[src/rtl/cycle_incr_scheduler_pkg.sv]
// Shared types and default sizes for the round-robin increment scheduler.
package cycle_sched_pkg;

  localparam int DEF_NUM_REQ = 4;
  localparam int DEF_DATA_W  = 8;

  typedef enum logic [1:0] {
    IDLE = 2'd0,
    EXEC = 2'd1,
    RESP = 2'd2
  } state_t;

endpackage

[src/rtl/cycle_incr_scheduler_if.sv]
// Requester-side and response-side handshake bundle of the increment scheduler.
interface cycle_sched_if
  import cycle_sched_pkg::*;
#(
  parameter int NUM_REQ = DEF_NUM_REQ,
  parameter int DATA_W  = DEF_DATA_W
);
  localparam int ID_W = $clog2(NUM_REQ);

  // A transfer happens only on a cycle where valid and ready are both high;
  // the source holds data stable while valid is high and ready is low.
  logic [NUM_REQ-1:0]        req_valid;
  logic [NUM_REQ*DATA_W-1:0] req_data;
  logic [NUM_REQ-1:0]        req_ready;
  logic                      rsp_valid;
  logic [DATA_W-1:0]         rsp_data;
  logic [ID_W-1:0]           rsp_id;
  logic                      rsp_wrap;
  logic                      rsp_ready;
  logic                      busy;

  modport master (
    output req_valid, req_data, rsp_ready,
    input  req_ready, rsp_valid, rsp_data, rsp_id, rsp_wrap, busy
  );

  modport slave (
    input  req_valid, req_data, rsp_ready,
    output req_ready, rsp_valid, rsp_data, rsp_id, rsp_wrap, busy
  );

endinterface

[src/rtl/cycle_incr_scheduler_incr_stage.sv]
// Registered increment stage: captures din+1 (modulo 2^DATA_W) and an all-ones flag.
module incr_stage #(
  parameter int DATA_W = 8
) (
  input  logic              clk,
  input  logic              reset,
  input  logic              load_en,
  input  logic [DATA_W-1:0] din,
  output logic [DATA_W-1:0] dout,
  output logic              wrap
);

  logic [DATA_W-1:0] dout_q, dout_d;
  logic              wrap_q, wrap_d;

  always_comb begin
    dout_d = dout_q;
    wrap_d = wrap_q;
    if (load_en) begin
      dout_d = din + DATA_W'(1);
      wrap_d = &din;
    end
  end

  always_ff @(posedge clk or posedge reset) begin
    if (reset) begin
      dout_q <= '0;
      wrap_q <= 1'b0;
    end else begin
      dout_q <= dout_d;
      wrap_q <= wrap_d;
    end
  end

  assign dout = dout_q;
  assign wrap = wrap_q;

endmodule

[src/rtl/cycle_incr_scheduler.sv]
// Round-robin scheduler granting one requester at a time to a shared
// increment stage; one result per grant, returned with the requester index.
module cycle_incr_scheduler
  import cycle_sched_pkg::*;
#(
  parameter int NUM_REQ = DEF_NUM_REQ,
  parameter int DATA_W  = DEF_DATA_W,
  localparam int ID_W   = $clog2(NUM_REQ)
) (
  input  logic            clk,
  input  logic            reset,
  cycle_sched_if.slave    sif,
  output state_t          dbg_state,
  output logic [ID_W-1:0] dbg_rr_ptr
);

  state_t            state_q, state_d;
  logic [ID_W-1:0]   rr_ptr_q, rr_ptr_d;
  logic [ID_W-1:0]   id_q, id_d;
  logic [DATA_W-1:0] op_q, op_d;

  logic              grant_found;
  logic [ID_W-1:0]   grant_idx;
  int                scan_idx;
  logic [NUM_REQ-1:0] req_ready_c;
  logic              load_en;
  logic [DATA_W-1:0] incr_out;
  logic              incr_wrap;

  // First valid requester at or after rr_ptr, wrapping past the top index.
  always_comb begin
    grant_found = 1'b0;
    grant_idx   = '0;
    scan_idx    = 0;
    for (int off = 0; off < NUM_REQ; off++) begin
      scan_idx = int'(rr_ptr_q) + off;
      if (scan_idx >= NUM_REQ) scan_idx = scan_idx - NUM_REQ;
      if (!grant_found && sif.req_valid[scan_idx]) begin
        grant_found = 1'b1;
        grant_idx   = ID_W'(scan_idx);
      end
    end
  end

  always_comb begin
    state_d     = state_q;
    rr_ptr_d    = rr_ptr_q;
    id_d        = id_q;
    op_d        = op_q;
    req_ready_c = '0;
    load_en     = 1'b0;
    case (state_q)
      IDLE: begin
        if (grant_found) begin
          req_ready_c[grant_idx] = 1'b1;
          op_d    = sif.req_data[grant_idx*DATA_W +: DATA_W];
          id_d    = grant_idx;
          state_d = EXEC;
        end
      end
      EXEC: begin
        load_en = 1'b1;
        state_d = RESP;
      end
      RESP: begin
        if (sif.rsp_ready) begin
          state_d  = IDLE;
          rr_ptr_d = (id_q == ID_W'(NUM_REQ - 1)) ? '0 : id_q + ID_W'(1);
        end
      end
      default: state_d = IDLE;
    endcase
  end

  always_ff @(posedge clk or posedge reset) begin
    if (reset) begin
      state_q  <= IDLE;
      rr_ptr_q <= '0;
      id_q     <= '0;
      op_q     <= '0;
    end else begin
      state_q  <= state_d;
      rr_ptr_q <= rr_ptr_d;
      id_q     <= id_d;
      op_q     <= op_d;
    end
  end

  incr_stage #(.DATA_W(DATA_W)) u_incr (
    .clk     (clk),
    .reset   (reset),
    .load_en (load_en),
    .din     (op_q),
    .dout    (incr_out),
    .wrap    (incr_wrap)
  );

  // The grant strobe is combinational, so it is masked while reset is asserted.
  assign sif.req_ready = reset ? '0 : req_ready_c;
  assign sif.rsp_valid = (state_q == RESP);
  assign sif.rsp_data  = incr_out;
  assign sif.rsp_id    = id_q;
  assign sif.rsp_wrap  = incr_wrap;
  assign sif.busy      = (state_q != IDLE);

  assign dbg_state  = state_q;
  assign dbg_rr_ptr = rr_ptr_q;

endmodule
[src/flat_wrapper.sv]
// flat-port wrapper written by rule: the top's interface ports become plain ports
module cycle_incr_scheduler_flat import cycle_sched_pkg::*;
#(
  parameter int NUM_REQ = DEF_NUM_REQ,
  parameter int DATA_W  = DEF_DATA_W,
  localparam int ID_W   = $clog2(NUM_REQ)
)
  (clk, reset, dbg_state, dbg_rr_ptr, sif_req_valid, sif_req_data, sif_rsp_ready, sif_req_ready, sif_rsp_valid, sif_rsp_data, sif_rsp_id, sif_rsp_wrap, sif_busy);
  cycle_sched_if #(.NUM_REQ(NUM_REQ), .DATA_W(DATA_W)) sif_i ();
  input  logic clk;
  input  logic reset;
  output state_t dbg_state;
  output logic [ID_W-1:0] dbg_rr_ptr;
  input wire logic [$bits(sif_i.req_valid)-1:0] sif_req_valid;
  input wire logic [$bits(sif_i.req_data)-1:0] sif_req_data;
  input wire logic [$bits(sif_i.rsp_ready)-1:0] sif_rsp_ready;
  output wire logic [$bits(sif_i.req_ready)-1:0] sif_req_ready;
  output wire logic [$bits(sif_i.rsp_valid)-1:0] sif_rsp_valid;
  output wire logic [$bits(sif_i.rsp_data)-1:0] sif_rsp_data;
  output wire logic [$bits(sif_i.rsp_id)-1:0] sif_rsp_id;
  output wire logic [$bits(sif_i.rsp_wrap)-1:0] sif_rsp_wrap;
  output wire logic [$bits(sif_i.busy)-1:0] sif_busy;
  assign sif_i.req_valid = sif_req_valid;
  assign sif_i.req_data = sif_req_data;
  assign sif_i.rsp_ready = sif_rsp_ready;
  assign sif_req_ready = sif_i.req_ready;
  assign sif_rsp_valid = sif_i.rsp_valid;
  assign sif_rsp_data = sif_i.rsp_data;
  assign sif_rsp_id = sif_i.rsp_id;
  assign sif_rsp_wrap = sif_i.rsp_wrap;
  assign sif_busy = sif_i.busy;
  cycle_incr_scheduler #(.NUM_REQ(NUM_REQ), .DATA_W(DATA_W)) u_core (.clk(clk), .reset(reset), .sif(sif_i), .dbg_state(dbg_state), .dbg_rr_ptr(dbg_rr_ptr));
endmodule
[config.mk]
export PLATFORM = ihp-sg13g2
export DESIGN_NAME = cycle_incr_scheduler_flat
export DESIGN_NICKNAME = d
export VERILOG_FILES = /design/src/rtl/cycle_incr_scheduler_pkg.sv /design/src/rtl/cycle_incr_scheduler_if.sv /design/src/rtl/cycle_incr_scheduler_incr_stage.sv /design/src/rtl/cycle_incr_scheduler.sv /design/src/flat_wrapper.sv
export SDC_FILE = /design/constraint.sdc
export NUM_CORES = 1
export LEC_CHECK = 0
export ABC_AREA = 1
export BUFFER_PORTS_ARGS = -buffer_cell sg13g2_buf_4
export CAP_MARGIN = 40
export CORE_MARGIN = 20
export CORE_UTILIZATION = 56
export DETAILED_ROUTE_END_ITERATION = 6
export PLACE_DENSITY_LB_ADDON = 0.3
export SYNTH_ARGS = -nofsm -noshare
export SYNTH_HDL_FRONTEND = slang
export SYNTH_HIERARCHICAL = 1
export SYNTH_SLANG_ARGS = --single-unit
[constraint.sdc]
create_clock -name clk -period 3.6 [get_ports clk]
set_input_delay 0.36 -clock clk [delete_from_list [all_inputs] [get_ports clk]]
set_output_delay 0.36 -clock clk [all_outputs]
set_load 0.03 [all_outputs]
# --- Word level (Yosys, flattened, before mapping) ---
# Cells that the tools add are included.
word_totals:
  mem_count: 0
  ramBits: 0
  register_bits: 23
  word_cells: 78
  latch_bits: 0
  romBits: 0
  out_inout_bits: 21
  in_bits: 39
classes:
  n_lt_le_gt_ge: 10
  shifts: 1
  mul: 0
  add_sub_neg: 9
  div: 0
  eq_ne: 5
  n_mux: 34
  n_reduce_logical: 13
  n_bitwise: 0
op_table:
  columns: ["cell", "count"]
  rows:
  - ["32-bit by 4-bit less-than comparator with 1-bit output (second input constant)", 4]
  - ["32-bit two-way mux", 4]
  - ["32-bit by 4-bit greater-or-equal comparator with 1-bit output (second input constant)", 3]
  - ["32-bit by 4-bit subtractor with 32-bit output (second input constant)", 3]
  - ["32-bit by 6-bit variable part select with 8-bit output", 1]
  - ["1-bit two-way mux", 14]
  - ["2-bit two-way mux", 7]
  - ["4-bit two-way mux", 3]
  - ["8-bit by 1-bit adder with 8-bit output (second input constant)", 1]
  - ["1-bit binary-select mux with 2-bit select", 4]
  - ["8-bit AND reduction", 1]
  - ["2-bit by 2-bit adder with 3-bit output (second input constant)", 2]
  - ["2-bit case mux with 3 select lines", 1]
  - ["2-bit AND reduction", 3]
  - ["2-bit == test (second input constant)", 2]
  - ["1-bit logical AND", 4]
  - ["2-bit by 3-bit subtractor with 4-bit output (second input constant)", 1]
  - ["2-bit by 1-bit adder with 3-bit output (second input constant)", 1]
  - ["2-bit by 3-bit greater-or-equal comparator with 1-bit output (second input constant)", 1]
  - ["1-bit logical NOT", 3]
  - ["2-bit by 3-bit less-than comparator with 1-bit output (second input constant)", 1]
  - ["2-bit by 1-bit adder with 2-bit output (second input constant)", 1]
  - ["1-bit demux with 2-bit select", 1]
  - ["2-bit by 1-bit == test with 1-bit output (second input constant)", 1]
  - ["5 further kinds", 5]

# --- Depth between registers and ports, before layout ---
# Gate-level depths: netlist (run 1).
depth:
  ltp_word: 22
  mapped_depth: 14
  mapped_depth_nobuf: 14

# --- Modules after synthesis ---
# Netlist (run 1), hierarchy kept.
by_module_without_submodules:
  columns: ["mod", "seq_area_each_um2", "cells_per_inst", "area_each_um2", "instances"]
  rows:
  - ["cycle_incr_scheduler", 685.8, 185, 2139.2, 1]
  - ["incr_stage", 440.9, 57, 818.3, 1]

# --- Worst setup path before layout (run 1) ---
# No wires, ideal clock.
synth_path:
  path_kind: "register to output"
  from: "reg u_core.rr_ptr_q[0], in the netlist u_core/dbg_rr_ptr[0]"
  to: "out sif_req_ready[0]"
  n_path_buf: 2
  required_ps: 3240
  stages_incl_launch_ff: 8
  setup_slack_ps: 1863
  t_arrival_ps: 1377
  path_cell_list: "dfrbpq_1 buf_8 xnor2_1 nor2_1 o21ai_1 nand3_1 buf_4 nor4_1"
synth_via:
  elab_chain_cells: 22
  elab_cells_between_ends: 49
  cone_classes: "add/sub (7); order compare (6); mux (29); reduce/logical (7)"
synth_lines:
  columns: ["item", "line_no", "rtl"]
  rows:
  - ["from (decl)", "cycle_incr_scheduler.sv:18", "logic [ID_W-1:0] rr_ptr_q, rr_ptr_d;"]
  - ["from (signal assigned)", "cycle_incr_scheduler.sv:83", "rr_ptr_q <= rr_ptr_d;"]
  - ["branches (longest 19 deep; another with 32-bit by 4-bit subtractor with 32-bit output)", null, null]
  - ["4-bit two-way mux *", "cycle_incr_scheduler.sv:54", "if (grant_found) begin"]
  - ["4-bit two-way mux *", "cycle_incr_scheduler.sv:52", "case (state_q)"]
  - ["4-bit two-way mux *", "cycle_incr_scheduler.sv:99", "assign sif.req_ready = reset ? '0 : req_ready_c;"]
  - ["to (decl)", "flat_wrapper.sv:17", "output wire logic [$bits(sif_i.req_ready)-1:0] sif_req_ready;"]
# Every way passes the cells marked *. The select of a mux whose other input is x is not followed.

# --- Final worst setup path (run 1) ---
layout_path:
  from: "reg u_core.rr_ptr_q[0], in the netlist u_core/dbg_rr_ptr[0]"
  to: "out sif_req_ready[3]"
# Same word-level chain as after synthesis.

==> results of run 1 <==
## logic make-up after synthesis
kind of cell,count (synthesis),share of synthesized area
AOI/OAI and AO/OA,19,0.06135
xor gates and xnor gates,3,0.01472
buffers and inverters,32,0.07975
DFF,23,0.3810
and+or+nand+nor,165,0.4632
## per-layer routing
layer / wire, microns / global-route usage / vias up
Metal5: 0 / 0 / -
Metal4: 166 / 0.001157 / 0
Metal3: 2931 / 0.1170 / 39
Metal2: 3652 / 0.2066 / 769
Metal1: - / - / 930
## critical path: cells and delay by family, from the launching register on
| kind | cells | cell delay [ns] |
|---|---|---|
| buffers and inverters | 5 | 0.43 |
| flip-flops | 1 | 0.27 |
| AND/OR/NAND/NOR | 9 | 0.79 |
## cell usage after synthesis (6+ instances only)
| cell | n | area (sq um) |
|---|---|---|
| nor2b_1 | 18 | 163.3 |
| dfrbpq_1 | 23 | 1127 |
| nand2_2 | 6 | 65.32 |
| a21oi_1 | 8 | 72.58 |
| nand3_1 | 32 | 290.3 |
| o21ai_1 | 9 | 81.65 |
| nand2b_1 | 7 | 63.50 |
| nor3_1 | 6 | 54.43 |
| nand2_1 | 64 | 464.5 |
| nor2_1 | 24 | 174.2 |
| inv_1 | 23 | 125.2 |
## final timing paths
path                                       start  cells past startpoint               endpoint
min reg2reg                u_core/u_incr/dout[4]                      2  u_core/u_incr/dout[4]
min                        u_core/u_incr/dout[4]                      2  u_core/u_incr/dout[4]
max in group asynchronous                  reset                      4    u_core/dbg_state[1]
max                         u_core/dbg_rr_ptr[0]                     14       sif_req_ready[3]
max reg2reg                 u_core/dbg_rr_ptr[0]                     16         u_core/op_q[0]
min in group asynchronous                  reset                      2  u_core/u_incr/dout[0]
## registers in the layout, summed over array words and instances, names as in the netlist
signal and cells:
u_core/dbg_rr_ptr 2, u_core/u_incr/dout 8, u_core/op_q 8, u_core/u_incr/wrap 1, u_core/dbg_state 2, u_core/sif.rsp_id 2
## metrics by stage
step                setup slack (ns)  hold WS [ns]  area [sq um]
finish                         1.548        0.2938          3894
detailed placement             1.771        0.2849          3816
floorplan                      1.863        0.2868          2957
CTS                            1.563        0.2967          3894
global placement               1.850        0.2827          3816
global route                   1.357        0.3103          3894
## final cells by class
cell class / count / area [sq um]
multi-input cells: 187 / 1595
repair buffers: 72 / 950.7
fillers: 251 / 1038
clock inverters: 1 / 5.443
clock buffers: 5 / 72.58
inverters: 25 / 143.3
flip-flops and latches: 23 / 1127
==> results.cfg, run 1 <==
[status]
status = finished, final reports clean

[sta]
hold_viol_final = 0
tns_ns = 0
setup_viol = 0
period_share = 0.5700
finalCriticalPeriod_ns = 2.052
rsz0062_at_grt = no
skew_ns = 0.004452
tightest_slew_ns = 0.2842
drv_fanout = 0
max_freq_ghz = 0.4873
drv_slew = 0
maxSlewHeadroom = 0.8866

[final_layout]
antenna_cells = 0
final_cell_mix = 64 x buf_4, 64 x nand2_1, 32 x nand3_1
fin_nets = 353
final_core_util = 0.7896
drive_above_1_share = 0.2492
finalNonFillerCells = 313
areaGrowthSynthToFinish_pct = 31.66

[worst_setup_path]
critPathCaptureType = output port
crit_fanout = 7
arrival_ns = 1.69
cp_data_required_time_ns = 3.24
crit_path_start_kind = register
path_cells = inv_2, buf_1, nand2_1, nand2_1, nand2_1, nand2_2, nor2_1, nor2_2, inv_1, nand2_2, nor2_2, inv_4, nor2_1, buf_4
crit_top_cell = nand2_1
crit_type = register to output port
r2r_slack_ns = 1.78
slowest_delay_ns = 0.27
slowest_stage = dfrbpq_1

[clocking]
postCtsSetupBuffers = 0
clk_pin_slew_ns = 0.04
tritoncts = built
cts.path.max_buffers = 2
cts_sinks = 23
clk_latency_ns = 0.19
cts_hold_buf = 0
root_buffer = buf_4
cts_buffers = 5
htreeDepth = 2
cts-resized-gates = 0

[grt]
grt_max_degree = 9
overflow = 0
antenna_found_initial = 0
grt_usage = 0.07819
grt_pass1_wl_microns = 11120
grt_pass1_vias = 1773

[min_path]
worstHoldPathType = register to register

[logic_synthesis]
syn_area_sq_um = 2957
postSynthCellCount = 242
synth_warnings = 5
syn_avg_cell_area_sq_um = 12.22
synth_cell_type_count = 26
ys_ff_latch = 23
synth_nets = 281
ys_seq_area_frac = 0.3810
ys.flop_type = dfrbpq_1

[die]
die_w_microns = 112.7
die-area_sq_um = 12690
start_util = 0.5997
tap_cells = 0
row_count = 18
die_height_microns = 112.7
io_pins = 60
core_sq_um = 4932

[drt]
wire_per_inst_microns = 21.57
dr.pass1.iters = 4
antenna_left = 0
wl_microns = 6750
drc = 0
via_per_inst = 5.553
vias = 1738
drt_iter0_drc = 96

[placed_design]
placed_cells = 307
gp_congestion = 0.5628
numPortBuffers = 59
hpwl_microns = 5674

[run]
maxCapViolations = 0
Power of run 1 is not shown: default switching activity piles up to over one toggle a cycle in this logic, so the estimate is an artifact.
==> inputs of run 2 (changes only) <==
--- a/config.mk
+++ b/config.mk
@@ -8,8 +8,9 @@
 export ABC_AREA = 1
 export BUFFER_PORTS_ARGS = -buffer_cell sg13g2_buf_4
 export CAP_MARGIN = 40
+export CORE_ASPECT_RATIO = 1.4
 export CORE_MARGIN = 20
-export CORE_UTILIZATION = 56
+export CORE_UTILIZATION = 52
 export DETAILED_ROUTE_END_ITERATION = 6
 export PLACE_DENSITY_LB_ADDON = 0.3
 export SYNTH_ARGS = -nofsm -noshare
==> constraint.sdc (replaced) <==
create_clock -name clk -period 2.1 [get_ports clk]
set_input_delay 0.21 -clock clk [delete_from_list [all_inputs] [get_ports clk]]
set_output_delay 0.21 -clock clk [all_outputs]
set_load 0.03 [all_outputs]
==> run 2 against run 1 <==
Effect of this change: sequential cell count is the same; sequential share of layout area increased by 0.054 points; die area is 5.6% higher; utilization shrank 5.2 points; register-to-register slack got worse by 1.5 ns; first-iteration DRC count decreased by 36%; wire length is 2.3% lower; critical path type unchanged; critical path depth did not move; worst hold slack got worse by 0.055 ns; count of clock-buffer cells in the layout did not move; highest routed layer unchanged.
==> results.cfg, run 2 (synthesis gave the netlist of run 1 again) <==
[status]
status = finished, final reports clean

[worst_setup_path]
crit_top_cell = nand2_1
slowest_stage = dfrbpq_1
reg2reg_depth = 12
cp_data_required_time_ns = 1.89
path_depth = 14
crit_path_start_kind = register
critical_path.n_buffers_inverters = 5
crit_type = register to output port
crit_fanout = 8
slowest_delay_ns = 0.26
arrival_ns = 1.72
path_delay_family = simple AND/OR/NAND/NOR gates
critPathCaptureType = output port
path_cells = inv_2, buf_1, nand2_1, nand2_1, nand2_1, nand2_2, nor2_1, nor2_2, inv_1, nand2_2, nor2_2, inv_4, nor2_1, buf_4

[grt]
grt_usage = 0.07177
overflow = 0
antenna_found_initial = 0
grt_max_degree = 9
grt_pass1_vias = 1679
grt_pass1_wl_microns = 10560

[placed_design]
hpwl_microns = 5554
gp_congestion = 0.5678
placed_cells = 306
numPortBuffers = 59

[final_layout]
antenna_cells = 0
areaGrowthSynthToFinish_pct = 31.41
fillers = 271
fin_nets = 352
final_cell_mix = 64 x buf_4, 64 x nand2_1, 32 x nand3_1
finalNonFillerCells = 312
drive_above_1_share = 0.2500

[sta]
setup_viol = 0
drv_slew = 0
skew_ns = 0.003988
period_share = 0.9194
rsz0062_at_grt = no
tightest_slew_ns = 0.3103
finalCriticalPeriod_ns = 1.931
hold_viol_final = 0
maxSlewHeadroom = 0.8763
drv_fanout = 0
holdWs_ns = 0.2388
max_freq_ghz = 0.5180
tns_ns = 0

[clocking]
cts_hold_buf = 0
root_buffer = buf_4
clk_pin_slew_ns = 0.04
cts-resized-gates = 0
clk_latency_ns = 0.19
htreeDepth = 2
cts_buffers = 5
tritoncts = built
postCtsSetupBuffers = 0
cts_sinks = 23
cts.path.max_buffers = 2

[die]
start_util = 0.5613
io_pins = 60
die_height_microns = 129.2
tap_cells = 0
die_w_microns = 103.7
row_count = 22
core_sq_um = 5269
die-area_sq_um = 13410

[drt]
dr.pass1.iters = 4
wl_microns = 6596
vias = 1691
drc = 0
antenna_left = 0
drt_iter0_drc = 61
wire_per_inst_microns = 21.14
via_per_inst = 5.420

[run]
maxCapViolations = 0

[min_path]
worstHoldPathType = primary input to async pin
-- run 2: per-layer routing --
| layer | track usage | wire length [microns] |
|---|---|---|
| Metal2 | 0.2056 | 3745 |
| Metal4 | 0.003794 | 204 |
| Metal3 | 0.09543 | 2646 |
| Metal5 | 0 | 0 |
-- run 2: final timing paths --
kind | startpoint | end | slack, ns
max reg2reg | u_core/dbg_rr_ptr[0] | u_core/op_q[4] | 0.33
min | reset | u_core/u_incr/dout[0] | 0.24
max in group asynchronous | reset | u_core/sif.rsp_id[1] | 1.44
min reg2reg | u_core/u_incr/dout[5] | u_core/u_incr/dout[5] | 0.29
max | u_core/dbg_rr_ptr[0] | sif_req_ready[3] | 0.17
min in group clk | sif_rsp_ready | u_core/dbg_rr_ptr[0] | 0.26
-- run 2: stage by stage --
step,setup slack [ns],utilization,cell area [sq um]
floorplan,0.5125,-,2957
global placement,0.4452,0.7228,3808
detailed placement,0.3700,0.7228,3808
CTS,0.1859,0.7376,3886
global route,0.01792,0.7376,3886
finish,0.1694,0.7376,3886
-- run 2: area by class of cell --
class	instances	area (sq um)	share of cell area
clock buffer	5	72.58	0.01867
timing repair buffer	71	943.5	0.2428
clock inverter	1	5.443	0.001401
sequential	23	1127	0.2899
inverter	25	143.3	0.03688
multi-input combinational	187	1595	0.4104
Power of run 2 is left out for the same reason.
==> inputs of run 3 (changes only) <==
--- a/config.mk
+++ b/config.mk
@@ -10,7 +10,7 @@
 export CAP_MARGIN = 40
 export CORE_ASPECT_RATIO = 1.4
 export CORE_MARGIN = 20
-export CORE_UTILIZATION = 52
+export CORE_UTILIZATION = 47
 export DETAILED_ROUTE_END_ITERATION = 6
 export PLACE_DENSITY_LB_ADDON = 0.3
 export SYNTH_ARGS = -nofsm -noshare
==> constraint.sdc (replaced) <==
create_clock -name clk -period 1.6 [get_ports clk]
set_input_delay 0.16 -clock clk [delete_from_list [all_inputs] [get_ports clk]]
set_output_delay 0.16 -clock clk [all_outputs]
set_load 0.03 [all_outputs]
==> run 3 against run 2 <==
Effect of this change: the flow now finishes with violations (setup timing); non-clock buffer count is 22 higher; count of clock-buffer cells in the layout stayed put; setup slack worse by 0.23 ns; first-iteration DRC count is 62% higher; sequential cell count stayed put; worst hold slack worse by 0.048 ns; wire length is 5.2% higher; critical path depth is 4 lower; highest routed layer unchanged.
==> results.cfg, run 3 (synthesis gave the netlist of run 1 again) <==
[sta]
drv_fanout = 0
hold_viol_final = 0
setup_viol = 2
rsz0062_at_grt = yes
skew_ns = 0.003880
finalCriticalPeriod_ns = 1.664
tightest_slew_ns = 0.2862
worst_slack_ns = -0.06377
period_share = 1.040
max_freq_ghz = 0.6010
holdWs_ns = 0.1908
drv_slew = 0
maxSlewHeadroom = 0.8859

[clocking]
htreeDepth = 2
clk_pin_slew_ns = 0.04
cts_sinks = 23
tritoncts = built
cts_hold_buf = 0
root_buffer = buf_4
cts_buffers = 5
clk_latency_ns = 0.19
cts.path.max_buffers = 2

[status]
status = finished with violations
violations = setup timing

[die]
tap_cells = 0
die_height_microns = 133.9
start_util = 0.4886
io_pins = 60
die_w_microns = 107.0
core_sq_um = 6053
row_count = 24
die-area_sq_um = 14330

[grt]
overflow = 0
antenna_found_initial = 0
use_metal3 = 0.09283
metal2_usage = 0.1832
grt.metal4_usage = 0.0006773
grt_pass1_vias = 1695
grt_max_degree = 9
grt_pass1_wl_microns = 10450
grt_usage = 0.06657
top_usage_layer = Metal2

[worst_setup_path]
crit_path_start_kind = register
crit_fanout = 6
crit_type = register to output port
critPathCaptureType = output port
cp_data_required_time_ns = 1.44
arrival_ns = 1.50

[final_layout]
antenna_cells = 0
areaGrowthSynthToFinish_pct = 42.09
final_cell_mix = 62 x buf_4, 59 x nand2_1, 32 x nand3_1
final_core_util = 0.6942
fillers = 314
final_common_cell = buf_4
fin_nets = 374
finalNonFillerCells = 334
drive_above_1_share = 0.3024

[drt]
antenna_left = 0
wl_microns = 6938
vias = 1782
drc = 0
drt_iter0_drc = 99
wire_per_inst_microns = 20.77
dr.pass1.iters = 4
via_per_inst = 5.335

[min_path]
worstHoldPathType = primary input to async pin

[placed_design]
placed_cells = 308
pre_cts_ws_ns = -0.006206
gp_congestion = 0.5511
numPortBuffers = 59
hpwl_microns = 5374

[run]
maxCapViolations = 0
## run 3: cell count changes in the layout (fill, tap and decap cells not counted), sizes merged
cell / previous run / this run
buf: 76 / 98
## run 3: per-stage QoR
stage,area (sq um),setup TNS (ns)
finish,4202,-0.09884
CTS,3974,0
global placement,3825,0
detailed placement,3825,-0.006206
floorplan,2957,0
global route,4202,-0.9635
## run 3: final cells by class
cell class | instances | area, sq um | share of cell area
clock buffers | 5 | 72.58 | 0.01727
repair buffers | 93 | 1176 | 0.2798
inverters | 25 | 147.0 | 0.03497
multi-input cells | 187 | 1673 | 0.3981
clock inverters | 1 | 5.443 | 0.001295
flip-flops and latches | 23 | 1129 | 0.2686
## run 3: critical path, stage by stage (launching register included)
cell and delay, ns:
dfrbpq_2 0.24, buf_1 0.11, xor2_1 0.15, nor2_1 0.09, nor2_2 0.09, nand2_1 0.08, nand3_1 0.07, nand2_2 0.13
buf_8 0.12, nor3_2 0.12, buf_8 0.11
## run 3: repair_timing
item,in CTS,in global routing
resized for setup,5,22
hold endpoints to repair,0,0
pin swaps,3,17
setup buffers,8,12
setup endpoints to repair,5,12
## run 3: layer usage
metal	part of all wire	wire (microns)
Metal5	0	0
Metal4	0.029	202
Metal3	0.39	2722
Metal2	0.58	4013
## run 3: worst paths after layout
kind,startpoint,endpoint,slack (ns),cells after the start
worst max-delay path,u_core/dbg_rr_ptr[0],sif_req_ready[1],-0.06,10
worst min-delay path,reset,u_core/u_incr/dout[0],0.19,2
worst max register to register,u_core/dbg_rr_ptr[0],u_core/op_q[1],0.02,13
worst min register to register,u_core/u_incr/dout[6],u_core/u_incr/dout[6],0.29,2
max in group asynchronous,reset,u_core/dbg_rr_ptr[1],0.97,3
min in group clk,sif_rsp_ready,u_core/dbg_state[1],0.20,3
Power of run 3 is left out for the same reason.
